## config.mk

```make
export PLATFORM = ihp-sg13g2
export DESIGN_NAME = pwm_encoder
export DESIGN_NICKNAME = d
export VERILOG_FILES = /design/src/rtl/pwm4sdr_pkg.sv /design/src/rtl/pwm_frame_counter.sv /design/src/rtl/pwm_encoder.sv
export SDC_FILE = /design/constraint.sdc
export NUM_CORES = 1
export LEC_CHECK = 0
export BUFFER_PORTS_ARGS = -buffer_cell sg13g2_buf_2
export CELL_PAD_IN_SITES_DETAIL_PLACEMENT = 0
export CELL_PAD_IN_SITES_GLOBAL_PLACEMENT = 2
export CORE_MARGIN = 17
export CORE_UTILIZATION = 40
export CTS_BUF_LIST = sg13g2_buf_16
export DETAILED_ROUTE_END_ITERATION = 10
export GPL_TIMING_DRIVEN = 0
export PLACE_DENSITY = 0.78
export SYNTH_ARGS = -nofsm -noshare
export SYNTH_HDL_FRONTEND = slang
export SYNTH_SLANG_ARGS = --single-unit
```

## constraint.sdc

```tcl
create_clock -name clk -period 1.81 [get_ports clk]
set_clock_uncertainty 0.1 [all_clocks]
set_input_delay 0.362 -clock clk [delete_from_list [all_inputs] [get_ports clk]]
set_output_delay 0.362 -clock clk [all_outputs]
set_load 0.02 [all_outputs]
```

## src/rtl/pwm4sdr_pkg.sv

```systemverilog
// pwm4sdr_pkg: sample-link constants and types shared by the PWM encoder and the decoder/latch side
package pwm4sdr_pkg;
  localparam int SAMPLE_W_DEF = 8;
  localparam int MIDSCALE = 2 ** (SAMPLE_W_DEF - 1);
  typedef logic signed [SAMPLE_W_DEF-1:0] sample_t;
endpackage

```

## src/rtl/pwm_frame_counter.sv

```systemverilog
// pwm_frame_counter: tick prescaler plus frame phase counter, flags the first tick of each frame
module pwm_frame_counter import pwm4sdr_pkg::*; #(
  parameter int SAMPLE_W = SAMPLE_W_DEF,
  parameter int PRESCALE = 1
) (
  input  logic                clk,
  input  logic                reset_n,
  input  logic                enable,
  output logic [SAMPLE_W-1:0] phase_o,
  output logic                boundary_o
);
  localparam int TW = PRESCALE > 1 ? $clog2(PRESCALE) : 1;
  logic [TW-1:0] tick_q, tick_d;
  logic [SAMPLE_W-1:0] phase_q, phase_d;
  logic tick_wrap;
  always_comb begin
    tick_wrap = tick_q == TW'(PRESCALE - 1);
    tick_d = !enable || tick_wrap ? '0 : tick_q + 1'b1;
    phase_d = !enable ? '0 : tick_wrap ? phase_q + 1'b1 : phase_q;
  end
  always_ff @(posedge clk) begin
    if (!reset_n) begin
      tick_q <= '0;
      phase_q <= '0;
    end else begin
      tick_q <= tick_d;
      phase_q <= phase_d;
    end
  end
  assign phase_o = phase_q;
  assign boundary_o = enable && phase_q == '0 && tick_q == '0;
endmodule

```

## src/rtl/pwm_encoder.sv

```systemverilog
// pwm_encoder: turns a valid/ready stream of signed samples into one PWM frame per sample
module pwm_encoder import pwm4sdr_pkg::*; #(
  parameter int SAMPLE_W = SAMPLE_W_DEF,
  parameter int PRESCALE = 1
) (
  input  logic                       clk,
  input  logic                       reset_n,
  input  logic                       enable,
  input  logic signed [SAMPLE_W-1:0] data_in,
  input  logic                       data_valid,
  output logic                       data_ready,
  output logic                       pwm_out,
  output logic                       frame_start,
  output logic                       underrun,
  input  logic                       underrun_clr
);
  logic [SAMPLE_W-1:0] phase, duty;
  logic boundary, take;
  logic signed [SAMPLE_W-1:0] hold_q, hold_d, active_q, active_d;
  logic hold_full_q, hold_full_d, pwm_q, pwm_d, fs_q, underrun_q, underrun_d;
  pwm_frame_counter #(.SAMPLE_W(SAMPLE_W), .PRESCALE(PRESCALE)) u_cnt (
    .clk(clk),
    .reset_n(reset_n),
    .enable(enable),
    .phase_o(phase),
    .boundary_o(boundary)
  );
  // duty is taken from the next active sample so the first cycle of a frame already uses it
  always_comb begin
    take = data_valid & ~hold_full_q;
    active_d = boundary & hold_full_q ? hold_q : active_q;
    hold_d = take ? data_in : hold_q;
    hold_full_d = take | (hold_full_q & ~boundary);
    underrun_d = (boundary & ~hold_full_q) | (underrun_q & ~underrun_clr);
    duty = {~active_d[SAMPLE_W-1], active_d[SAMPLE_W-2:0]};
    pwm_d = enable & (phase < duty);
  end
  always_ff @(posedge clk) begin
    if (!reset_n) begin
      hold_q <= '0;
      active_q <= '0;
      hold_full_q <= 1'b0;
      pwm_q <= 1'b0;
      fs_q <= 1'b0;
      underrun_q <= 1'b0;
    end else begin
      hold_q <= hold_d;
      active_q <= active_d;
      hold_full_q <= hold_full_d;
      pwm_q <= pwm_d;
      fs_q <= boundary;
      underrun_q <= underrun_d;
    end
  end
  assign data_ready = ~hold_full_q;
  assign pwm_out = pwm_q;
  assign frame_start = fs_q;
  assign underrun = underrun_q;
endmodule

```

-- Word-level counts from Yosys, hierarchy flattened
Index checks and enable logic that the tools add are counted.
- bits in registers: 29
- input bits: 13
- $add $sub $neg: 2
- magnitude comparators: 1
- multiplexer cells: 1
- bitwise logic cells: 14
- reduce and logical (&&, ||, !) cells: 7
- operators with widths (operator ; number):
    8-bit by 1-bit adder with 8-bit output, second input constant ; 1
    8-bit zero test ; 1
    8-bit < comparator ; 1
    8-bit 2-to-1 mux ; 1
    1-bit bitwise AND ; 6
    1-bit inverter ; 6
    1-bit logical AND ; 2
    1-bit OR ; 2
    2-bit AND reduction ; 1
    2-bit OR reduction ; 1
    1-bit adder, second input constant ; 1
    1-bit zero test ; 1
    1-bit logical OR ; 1

-- Logic depth before layout (Yosys ltp)
Gate-level depths: netlist of the first run.
- depth in word-level cells: 8
- gate-level depth with buffers: 7
- depth with buffers taken out: 6

-- Hierarchy
From an unflattened synthesis of the first run, not the netlist that was laid out.
- cell total of the unflattened synthesis: 158
- area total of the unflattened synthesis: 2716.0 um^2
- by module, submodules not included (module ; instances ; cells an instance ; area each (um^2) ; seq. area each (um^2)):
    pwm_encoder ; 1 ; 109 ; 1839.6 ; 979.8
    pwm_frame_counter ; 1 ; 49 ; 876.4 ; 440.9

-- Least setup slack after synthesis of the first run
Ideal clock, no wire load.
- path type: input port to flip-flop
- start: input port enable
- end: register pwm_q (netlist: pwm_out)
- setup time: 0.120 ns
- arrival time: 1.148 ns
- setup slack: 0.442 ns
- stages: 7
- buffers on the path: 1
- cells stage by stage: nor2b_1 nand4_1 buf_4 mux2_1 or2_1 nand4_1 nand3_1
- cells in the longest elaborated chain, start to end: 7
- ends and longest elaborated chain (item ; line ; text):
    start: declaration ; pwm_encoder.sv:8 ; input logic enable,
    1-bit logical AND (2 in series) ; pwm_frame_counter.sv:31 ; assign boundary_o = enable && phase_q == '0 && tick_q == '0;
    1-bit bitwise AND ; pwm_encoder.sv:31 ; active_d = boundary & hold_full_q ? hold_q : active_q;
    8-bit 2-to-1 mux ; pwm_encoder.sv:31 ;
    1-bit inverter ; pwm_encoder.sv:35 ; duty = {~active_d[SAMPLE_W-1], active_d[SAMPLE_W-2:0]};
    8-bit < comparator ; pwm_encoder.sv:36 ; pwm_d = enable & (phase < duty);
    1-bit bitwise AND (*) ; pwm_encoder.sv:36 ;
    end signal: assignment ; pwm_encoder.sv:50 ; pwm_q <= pwm_d;
    end: declaration ; pwm_encoder.sv:20 ; logic hold_full_q, hold_full_d, pwm_q, pwm_d, fs_q, underrun_q, underrun_d;
Every way passes the cells marked *; elsewhere a longest branch is shown, timed or not.
A chain may end at the register's enable or synchronous reset.

-- Worst setup path after layout of the first run
- start: register u_cnt.phase_q[1] (netlist: u_cnt.phase_o[1])
- end: register pwm_q (netlist: pwm_out)
- cells in the longest elaborated chain, start to end: 8
- ends and longest elaborated chain (item ; line ; text):
    start: declaration ; pwm_frame_counter.sv:14 ; logic [SAMPLE_W-1:0] phase_q, phase_d;
    start signal: assignment ; pwm_frame_counter.sv:27 ; phase_q <= phase_d;
    8-bit zero test ; pwm_frame_counter.sv:31 ;
    1-bit logical AND (2 in series) ; pwm_frame_counter.sv:31 ;
    1-bit bitwise AND ; pwm_encoder.sv:31 ;
    8-bit 2-to-1 mux ; pwm_encoder.sv:31 ;
    1-bit inverter ; pwm_encoder.sv:35 ;
    8-bit < comparator (*) ; pwm_encoder.sv:36 ;
    1-bit bitwise AND (*) ; pwm_encoder.sv:36 ;
Marks and branches as above.

==> flow_metrics.py, run 1 <==
metrics = {
    "worst_setup_path": {
        "crit_fanout": 8,
        "cp-endpoint": "pwm_out$_SDFF_PN0_",
        "crit_path_cell_trace": "nor4_2 -> nand4_1 -> buf_4 -> buf_1 -> mux2_1 -> a22oi_1 -> nand2b_1 -> nand3_1",
        "ff2ff_setup_slack_ns": 0.13,
        "worst_ep_required_time_ns": 1.74,
        "arrival_ns": 1.61,
        "slowest_stage": "nand4_1",
        "reg2reg_from": "u_cnt.phase_o[1]$_SDFFE_PN0N_",
        "start_kind": "register",
        "setup.worst_path.class": "register to register",
        "critPathLaunch": "u_cnt.phase_o[1]$_SDFFE_PN0N_",
        "crit_path_max_incr_delay_ns": 0.26,
        "r2r_end": "pwm_out$_SDFF_PN0_",
        "cp-end-kind": "register",
        "reg2reg_depth": 8,
    },
    "sta": {
        "relSlewSlack_pct": 91.3,
        "worstMarginPinSlew_ns": 0.218,
        "timing.final.crit_share_pct": 92.9,
        "rsz0062_at_grt": "no",
        "fin_hold_ws_ns": 0.228,
        "finalCriticalPeriod_ns": 1.68,
        "final_max_slew_viol_count": 0,
        "hold_viol": 0,
        "fin_tns_setup_ns": 0,
        "clock.fmax_mhz": 595,
        "final-setup-viol-count": 0,
        "drv_fanout": 0,
    },
    "place": {
        "io_buffers": 16,
        "gp_congestion": 0.473,
        "dpl_cell_area_sq_um": 3020,
        "dp_hpwl_um": 3120,
    },
    "power_and_ir_drop": {
        "ir_drop_mv": 4.52,
        "swShare_pct": 14.6,
        "pwr-share-seq_pct": 46.4,
        "internal_power_mw": 1.66,
        "clkPwrFrac_pct": 49.5,
        "power_density_nw_per_um2": 564,
        "switching_power_uw": 284,
        "leakage_nw": 185,
        "combinationalPowerShare_pct": 4.1,
    },
    "routing": {
        "drc": 0,
        "routedWlPerCell_um": 19.0,
        "drt_wl_total_um": 3890,
        "vias": 1029,
        "drtIter0Drc": 49,
        "dr.pass1.iters": 5,
        "postRouteAntennaNets": 0,
        "via_per_inst": 5.02,
    },
    "yosys": {
        "synthSimpleGateAreaFrac_pct": 21.9,
        "yosys.cell_count.top_type": "dfrbpq_1",
        "synth.area.top_cells": "dfrbpq_1 (54%), and2_1 (6.2%), mux2_1 (6.2%), mux2_2 (3.8%), xnor2_1 (3.3%)",
        "yosysWarnings": 1,
        "seq_area_frac_synth_pct": 53.9,
        "synth_commonest_cells": "dfrbpq_1 (29), and2_1 (18)",
        "synthMuxAreaShare_pct": 9.99,
        "synth_top_cell_area_share_pct": 53.9,
        "synth.avg_cell_area_sq_um": 18.3,
        "synth-xor-area-share_pct": 3.86,
        "yosys.cell_types.count": 29,
        "syn_inst": 144,
        "ys_seq_elements": 29,
        "yosys.area.top_type": "dfrbpq_1",
        "syn_area_sq_um": 2630,
        "synthFlopType": "dfrbpq_1",
        "synth_comb_area_leader": "simple AND/OR/NAND/NOR gates",
        "synth_compound_area_share_pct": 6.54,
    },
    "layout": {
        "nets": 217,
        "n_antenna_cell": 0,
        "drive_gt1_share_pct": 16.6,
        "syn_to_final_growth_pct": 30.7,
        "fin_area_sq_um": 3440,
    },
    "clock_network": {
        "cts_setup_buffers": 0,
        "cts_buffers": 9,
        "cts.path.max_buffers": 2,
        "cts-htree-levels": 3,
        "cts.sinks": 29,
        "holdBufCountCts": 0,
        "post_cts_resized": 0,
        "cts-root-buf": "buf_16",
        "cts_tree": "built",
        "clock_latency_ns": 0.16,
        "path_clk_slew_ns": 0.02,
    },
    "floorplan": {
        "n_tap_cell": 0,
        "num_rows": 20,
        "die-area_sq_um": 13300,
        "die_h_um": 115,
        "ios": 17,
        "initial_core_util_pct": 43.2,
        "die-width_um": 115,
        "core-area_sq_um": 6100,
    },
    "run_status": {
        "status": "completed",
    },
    "global_route": {
        "grt_max_degree": 9,
        "antenna_found_initial": 0,
        "grt.total_usage_pct": 4.76,
        "grt_pass1_vias": 1118,
        "gr-total-overflow": 0,
        "grt_pass1_wl_um": 6600,
    },
    "hold_path": {
        "hold_path_startpoint": "underrun$_SDFF_PN0_",
        "min_path_type": "register to register",
    },
    "run": {
        "maxCapViolations": 0,
    },
}
routing by layer:
| metal | wire [um] | global-route usage [%] | vias to the layer above |
|---|---|---|---|
| Metal3 | 1870 | 8.07 | 4 |
| Metal1 | - | - | 596 |
| Metal2 | 2010 | 11.3 | 427 |
| Metal4 | 8 | 0 | 2 |
| Metal5 | 4 | 0 | - |
cell type report:
type | instances | area, sq um
Timing Repair Buffer | 21 | 181
Sequential cell | 29 | 1420
Buffer | 4 | 36.3
Clock inverter | 3 | 16.3
Multi-Input combinational cell | 100 | 1110
Inverter | 9 | 49.0
Clock buffer | 9 | 408
Fill cell | 341 | 2650
Tie cell | 30 | 218
worst min-delay path by stage:
stage	end	slack (ns)	depth (start not counted)
2_1_floorplan	u_cnt.phase_o[0]$_SDFFE_PN0N_	0.21	2
4_1_cts	underrun$_SDFF_PN0_	0.23	2
5_1_grt	underrun$_SDFF_PN0_	0.26	2
3_3_place_gp	underrun$_SDFF_PN0_	0.21	2
3_5_place_dp	underrun$_SDFF_PN0_	0.23	2
6_report	underrun$_SDFF_PN0_	0.23	2
critical path, delay by kind of cell (launching register included):
kind,cells,cell delay [ns]
mux,1,0.19
compound gates,1,0.09
simple gates,4,0.62
buf+inv,2,0.32
flops,1,0.23
cells by family (layout without fill, tap and decap cells):
group                     after synthesis  in the layout
xor gates and xnor gates                7              7
DFF                                    29             29
other                                   2             30
AOI/OAI and AO/OA                      17             17
buffers and inverters                  13             46
muxes                                  14             14
and+or+nand+nor                        62             62
metrics by stage:
stage	setup slack (ns)	utilization, %	std cells	power [mW]
2_1_floorplan	0.442	-	172	0.958
3_3_place_gp	0.159	48.9	188	0.981
3_5_place_dp	0.0102	49.5	193	0.986
4_1_cts	0.118	56.5	205	1.96
5_1_grt	0.00291	56.5	205	2.00
6_report	0.129	56.5	205	1.94
flip-flops by register name, indices dropped and copies added (netlist names):
signal / count
hold_full_q: 1
pwm_out: 1
hold_q: 8
underrun: 1
frame_start: 1
active_q: 8
u_cnt.phase_o: 8
u_cnt.tick_q: 1
power by group through the flow:
| stage | Clock, mW | Combinational [mW] | Sequential [mW] |
|---|---|---|---|
| floorplan | 0 | 0.0526 | 0.906 |
| global placement | 0 | 0.0749 | 0.906 |
| detailed placement | 0 | 0.0790 | 0.907 |
| CTS | 0.976 | 0.0795 | 0.901 |
| global route | 1.01 | 0.0897 | 0.903 |
| finish | 0.962 | 0.0790 | 0.901 |
layout by cell type (no fill, tap or decap), drive strengths merged, types with 2 or more instances in the layout:
cell and instances:
a21oi 6, a22oi 2, and2 18, and3 2, buf 34, dfrbpq 29
inv 12, mux2 14, nand2 8, nand2b 3, nand4 4, nor2 9
nor2b 9, nor4 3, o21ai 7, or2 3, tiehi 29, xnor2 6
(Power assumes the default switching activity.)
==> run 2, diff against run 1 <==
--- a/config.mk
+++ b/config.mk
@@ -5,15 +5,16 @@
 export SDC_FILE = /design/constraint.sdc
 export NUM_CORES = 1
 export LEC_CHECK = 0
+export ABC_AREA = 1
 export BUFFER_PORTS_ARGS = -buffer_cell sg13g2_buf_2
 export CELL_PAD_IN_SITES_DETAIL_PLACEMENT = 0
 export CELL_PAD_IN_SITES_GLOBAL_PLACEMENT = 2
 export CORE_MARGIN = 17
-export CORE_UTILIZATION = 40
+export CORE_UTILIZATION = 37
 export CTS_BUF_LIST = sg13g2_buf_16
 export DETAILED_ROUTE_END_ITERATION = 10
 export GPL_TIMING_DRIVEN = 0
-export PLACE_DENSITY = 0.78
+export PLACE_DENSITY = 0.76
 export SYNTH_ARGS = -nofsm -noshare
 export SYNTH_HDL_FRONTEND = slang
 export SYNTH_SLANG_ARGS = --single-unit
==> run 2 against run 1 <==
Against the previous run:
- non-clock buffer count is 2 lower
- count of clock-buffer cells in the layout stayed put
- critical path type unchanged
- sequential power is 0.6% higher
- largest power group unchanged
- highest routed layer is now Metal4
==> flow_metrics.py, run 2 <==
metrics = {
    "run_status": {
        "status": "completed",
    },
    "global_route": {
        "grt_pass1_vias": 1169,
        "grt_pass1_wl_um": 6620,
        "grt.total_usage_pct": 4.55,
        "gr-total-overflow": 0,
        "antenna_found_initial": 0,
        "grt_max_degree": 9,
    },
    "floorplan": {
        "die-width_um": 117,
        "n_tap_cell": 0,
        "num_rows": 21,
        "die-area_sq_um": 13700,
        "initial_core_util_pct": 39.0,
        "die_h_um": 117,
        "core-area_sq_um": 6550,
        "ios": 17,
    },
    "place": {
        "dp_slack_ns": 0.0483,
        "dp_hpwl_um": 3100,
        "dpl_cell_area_sq_um": 2940,
        "dp_cells": 212,
        "gp_congestion": 0.457,
        "io_buffers": 16,
    },
    "layout": {
        "syn_to_final_growth_pct": 31.3,
        "fillers": 394,
        "drive_gt1_share_pct": 21.9,
        "fin_cells": 224,
        "fin_area_sq_um": 3360,
        "nets": 236,
        "layout_common_cells": "dfrbpq_1 (29), tiehi (29), inv_1 (23)",
        "finish.utilization_pct": 51.3,
        "n_antenna_cell": 0,
    },
    "sta": {
        "clock.fmax_mhz": 629,
        "timing.final.crit_share_pct": 87.8,
        "timing.final.ws_setup_ns": 0.221,
        "finalCriticalPeriod_ns": 1.59,
        "fin_tns_setup_ns": 0,
        "rsz0062_at_grt": "no",
        "relSlewSlack_pct": 88.4,
        "worstMarginPinSlew_ns": 0.291,
        "drv_fanout": 0,
        "final-setup-viol-count": 0,
        "hold_viol": 0,
        "final_max_slew_viol_count": 0,
    },
    "clock_network": {
        "cts_setup_buffers": 0,
        "cts_tree": "built",
        "cts-root-buf": "buf_16",
        "holdBufCountCts": 0,
        "cts.path.max_buffers": 2,
        "post_cts_resized": 0,
        "clock_latency_ns": 0.16,
        "path_clk_slew_ns": 0.02,
        "cts_buffers": 9,
        "cts-htree-levels": 3,
        "cts.sinks": 29,
    },
    "routing": {
        "routedWlPerCell_um": 17.6,
        "dr.pass1.iters": 4,
        "via_per_inst": 4.88,
        "metal4_length_um": 43,
        "postRouteAntennaNets": 0,
        "drtIter0Drc": 24,
        "wl_metal3_um": 1690,
        "wl_metal2_um": 2210,
        "drt_wl_total_um": 3940,
        "drc": 0,
        "vias": 1092,
    },
    "yosys": {
        "synth.area.top_cells": "dfrbpq_1 (56%), a21oi_1 (6.0%), nor2_1 (5.7%), nand2_1 (5.1%), inv_1 (4.3%)",
        "yosys.cell_types.count": 24,
        "yosys.area.top_type": "dfrbpq_1",
        "syn_inst": 164,
        "synth.avg_cell_area_sq_um": 15.6,
        "synth_commonest_cells": "dfrbpq_1 (29), inv_1 (20), nor2_1 (20)",
        "synthFlopType": "dfrbpq_1",
        "synth_top_cell_area_share_pct": 55.5,
        "seq_area_frac_synth_pct": 55.5,
        "yosysWarnings": 1,
        "ys_seq_elements": 29,
        "yosys.cell_count.top_type": "dfrbpq_1",
        "syn_area_sq_um": 2560,
    },
    "power_and_ir_drop": {
        "internal_power_mw": 1.65,
        "ir_drop_mv": 2.74,
        "swShare_pct": 14.9,
        "power_density_nw_per_um2": 577,
        "switching_power_uw": 290,
        "clkPwrFrac_pct": 49.5,
        "leakage_nw": 216,
        "pwr-share-seq_pct": 46.7,
        "combinationalPowerShare_pct": 3.8,
    },
    "worst_setup_path": {
        "arrival_ns": 1.52,
        "crit_fanout": 8,
        "setup.worst_path.class": "register to register",
        "reg2reg_from": "u_cnt.phase_o[3]$_SDFFE_PN0N_",
        "worst_ep_required_time_ns": 1.75,
        "cp-end-kind": "register",
        "start_kind": "register",
        "critPathLaunch": "u_cnt.phase_o[3]$_SDFFE_PN0N_",
    },
    "hold_path": {
        "min_path_type": "register to register",
        "hold_path_startpoint": "u_cnt.tick_q$_SDFF_PP0_",
    },
    "run": {
        "maxCapViolations": 0,
    },
}
[run 2: changes by cell type after synthesis, moves of 9 or more]
cell	previous run	this run
nand2_1	8	18
nor2_1	9	20
mux2_1	9	0
and2_1	18	0
nand2_2	0	9
inv_1	9	20
a21oi_1	5	17
[run 2: cell type report]
class | count | area (sq um) | share of cell area (%)
sequential | 29 | 1420 | 42.3
multi-input combinational | 104 | 934 | 27.8
clock buffer | 9 | 408 | 12.1
tie | 30 | 218 | 6.48
timing repair buffer | 20 | 174 | 5.18
inverter | 26 | 160 | 4.75
buffer | 3 | 29.0 | 0.864
clock inverter | 3 | 16.3 | 0.486
[run 2: layer usage]
metal	GRT usage, %	share of wire, %	up-vias
Metal1	-	-	642
Metal2	11.3	56	439
Metal3	7.41	43	11
Metal4	0	1.1	0
Metal5	0	0	-
[run 2: cell families (layout without fill, tap and decap cells)]
| logic type | count (synthesis) | in the layout | synth area share [%] |
|---|---|---|---|
| compound gates | 34 | 34 | 12.5 |
| simple gates | 70 | 70 | 24.0 |
| buf+inv | 29 | 61 | 7.38 |
| other cells | 2 | 30 | 0.567 |
| flops | 29 | 29 | 55.5 |
[run 2: stage by stage]
step / power (mW) / hold WS (ns)
after floorplan: 0.957 / 0.176
after detailed placement: 0.985 / 0.197
final: 1.94 / 0.197
after CTS: 1.96 / 0.203
after global routing: 2.00 / 0.223
after global placement: 0.982 / 0.191
[run 2: final timing paths]
check | endpoint | slack, ns | depth (start not counted)
max | pwm_out$_SDFF_PN0_ | 0.22 | 12
min | u_cnt.phase_o[0]$_SDFFE_PN0N_ | 0.20 | 1
max reg2reg | pwm_out$_SDFF_PN0_ | 0.22 | 12
min reg2reg | u_cnt.phase_o[0]$_SDFFE_PN0N_ | 0.20 | 1
[run 2: critical path, cell delays in order (launching register included)]
cell	delay, ns
dfrbpq_1	0.21
nor2_2	0.08
nand2_2	0.06
nor2b_2	0.10
nand3_1	0.15
buf_4	0.12
buf_1	0.15
a21oi_1	0.18
a22oi_1	0.10
nand2_1	0.07
nand2_2	0.05
nand2_2	0.04
a21oi_2	0.05
[run 2: power groups by stage]
stage	Combinational [mW]	Clock, mW	Sequential, mW
2_1_floorplan	0.0467	0	0.910
3_5_place_dp	0.0735	0	0.912
4_1_cts	0.0741	0.979	0.906
5_1_grt	0.0846	1.01	0.908
6_report	0.0736	0.960	0.906
3_3_place_gp	0.0706	0	0.911
==> run 3, diff against run 2 <==
--- a/config.mk
+++ b/config.mk
@@ -9,6 +9,7 @@
 export BUFFER_PORTS_ARGS = -buffer_cell sg13g2_buf_2
 export CELL_PAD_IN_SITES_DETAIL_PLACEMENT = 0
 export CELL_PAD_IN_SITES_GLOBAL_PLACEMENT = 2
+export CORE_ASPECT_RATIO = 1.75
 export CORE_MARGIN = 17
 export CORE_UTILIZATION = 37
 export CTS_BUF_LIST = sg13g2_buf_16
==> run 3 against run 2 <==
Against the previous run:
- power increased by 0.23%
- non-clock buffer count increased by 2
- cell count increased by 0.89%
- maximum frequency increased by 1.4%
- first-iteration DRC count increased by 25%
- sequential cell count unchanged
- critical endpoint unchanged
- largest power group unchanged
- highest routed layer unchanged
==> flow_metrics.py, run 3 (same netlist as run 2, synthesis figures left out) <==
metrics = {
    "run_status": {
        "status": "completed",
    },
    "sta": {
        "final_max_slew_viol_count": 0,
        "finalCriticalPeriod_ns": 1.57,
        "hold_viol": 0,
        "drv_fanout": 0,
        "timing.final.crit_share_pct": 86.6,
        "clock.fmax_mhz": 638,
        "fin_tns_setup_ns": 0,
        "rsz0062_at_grt": "no",
        "relSlewSlack_pct": 88.3,
        "timing.final.ws_setup_ns": 0.242,
        "worstMarginPinSlew_ns": 0.293,
        "final-setup-viol-count": 0,
    },
    "power_and_ir_drop": {
        "internal_power_mw": 1.65,
        "swShare_pct": 15.1,
        "clkPwrFrac_pct": 49.6,
        "ir_drop_mv": 12.6,
        "pwr-share-seq_pct": 46.6,
        "power_density_nw_per_um2": 576,
        "switching_power_uw": 294,
        "combinationalPowerShare_pct": 3.9,
        "leakage_nw": 215,
    },
    "routing": {
        "metal4_length_um": 5,
        "vias": 1054,
        "drt_wl_total_um": 4060,
        "wl_metal3_um": 1400,
        "wl_metal2_um": 2650,
        "drtIter0Drc": 30,
        "dr.pass1.iters": 4,
        "routedWlPerCell_um": 17.9,
        "drc": 0,
        "via_per_inst": 4.66,
        "postRouteAntennaNets": 0,
    },
    "clock_network": {
        "cts-root-buf": "buf_16",
        "cts-htree-levels": 3,
        "cts_buffers": 9,
        "path_clk_slew_ns": 0.02,
        "holdBufCountCts": 0,
        "clock_latency_ns": 0.16,
        "cts.sinks": 29,
        "cts_tree": "built",
        "cts.path.max_buffers": 2,
    },
    "layout": {
        "finish.utilization_pct": 51.1,
        "n_antenna_cell": 0,
        "syn_to_final_growth_pct": 32.0,
        "layout_common_cells": "dfrbpq_1 (29), tiehi (29), inv_1 (23)",
        "nets": 238,
        "fillers": 417,
        "drive_gt1_share_pct": 22.1,
        "fin_cells": 226,
    },
    "worst_setup_path": {
        "start_kind": "input port",
        "crit_path_max_incr_delay_ns": 0.17,
        "reg2reg_from": "u_cnt.phase_o[6]$_SDFFE_PN0N_",
        "ff2ff_setup_slack_ns": 0.25,
        "r2r_end": "pwm_out$_SDFF_PN0_",
        "crit_fanout": 8,
        "setup.worst_path.class": "input port to register",
        "arrival_ns": 1.50,
        "cp-end-kind": "register",
        "reg2reg_depth": 16,
        "crit_path_cell_trace": "buf_2 -> nand2_2 -> nor2_2 -> nand3_1 -> buf_4 -> buf_2 -> nand2_2 -> nand2_2 -> nand2_1 -> nand2_1 -> nand2_1 -> nand2_1 -> nand2_1 -> nand2_2 -> nand2_2 -> a21oi_2",
        "worst_ep_required_time_ns": 1.75,
        "slowest_stage": "nand3_1",
        "critPathLaunch": "enable",
        "cp-endpoint": "pwm_out$_SDFF_PN0_",
    },
    "global_route": {
        "gr-total-overflow": 0,
        "grt_pass1_wl_um": 6660,
        "grt.total_usage_pct": 4.54,
        "grt_max_degree": 9,
        "grt_pass1_vias": 1100,
        "antenna_found_initial": 0,
    },
    "floorplan": {
        "core-area_sq_um": 6600,
        "die-area_sq_um": 13900,
        "die_h_um": 144,
        "initial_core_util_pct": 38.7,
        "ios": 17,
        "die-width_um": 96.9,
        "n_tap_cell": 0,
        "num_rows": 28,
    },
    "place": {
        "dp_cells": 212,
        "dp_slack_ns": -0.00694,
        "gp_congestion": 0.467,
        "io_buffers": 16,
        "dp_hpwl_um": 3290,
    },
    "hold_path": {
        "min_path_type": "register to register",
        "worstHoldPathCells": 1,
    },
    "run": {
        "maxCapViolations": 0,
    },
}
## run 3: power by group through the flow
stage               registers, mW  clock network [mW]  logic, mW
floorplan                   0.910                   0     0.0467
global placement            0.911                   0     0.0709
detailed placement          0.911                   0     0.0743
CTS                         0.906               0.981     0.0746
global route                0.908                1.01     0.0863
finish                      0.905               0.964     0.0750
## run 3: layout make-up
type                            count  area [sq um]  area share [%]
Sequential cell                    29          1420            42.1
Tie cell                           30           218            6.45
Multi-Input combinational cell    104           934            27.7
Clock buffer                        9           408            12.1
Buffer                              3          29.0           0.860
Inverter                           26           160            4.73
Clock inverter                      3          16.3           0.484
Timing Repair Buffer               22           191            5.64
## run 3: worst min path at each step
stage / slack [ns] / to / from
after floorplan: 0.18 / u_cnt.phase_o[0]$_SDFFE_PN0N_ / u_cnt.tick_q$_SDFF_PP0_
final: 0.20 / u_cnt.phase_o[0]$_SDFFE_PN0N_ / u_cnt.tick_q$_SDFF_PP0_
after detailed placement: 0.19 / u_cnt.phase_o[0]$_SDFFE_PN0N_ / u_cnt.tick_q$_SDFF_PP0_
after global placement: 0.19 / u_cnt.phase_o[0]$_SDFFE_PN0N_ / u_cnt.tick_q$_SDFF_PP0_
after CTS: 0.20 / u_cnt.phase_o[0]$_SDFFE_PN0N_ / u_cnt.tick_q$_SDFF_PP0_
after global routing: 0.21 / active_q[0]$_SDFF_PN0_ / active_q[0]$_SDFF_PN0_
## run 3: stage by stage
| step | hold slack, ns | power, mW | instance area [sq um] |
|---|---|---|---|
| final | 0.196 | 1.94 | 3380 |
| after detailed placement | 0.194 | 0.985 | 2940 |
| after global placement | 0.186 | 0.982 | 2910 |
| after floorplan | 0.176 | 0.957 | 2760 |
| after CTS | 0.201 | 1.96 | 3360 |
| after global routing | 0.214 | 2.01 | 3380 |
## run 3: metal layers
metal | GRT usage, % | part of all wire [%]
Metal5 | 0 | 0
Metal4 | 0 | 0.12
Metal3 | 5.72 | 34
Metal2 | 13.3 | 65
## run 3: worst max-delay path: cells and delay by family
kind,cells,cell delay [ns]
buffers and inverters,3,0.32
and+or+nand+nor,12,0.76
AOI/OAI and AO/OA,1,0.05
## run 3: repair_timing
action | CTS | global route
setup buffers | 0 | 2
endpoints found under the hold margin | 0 | 0
setup endpoints to repair | 0 | 1
resized for setup | 0 | 1
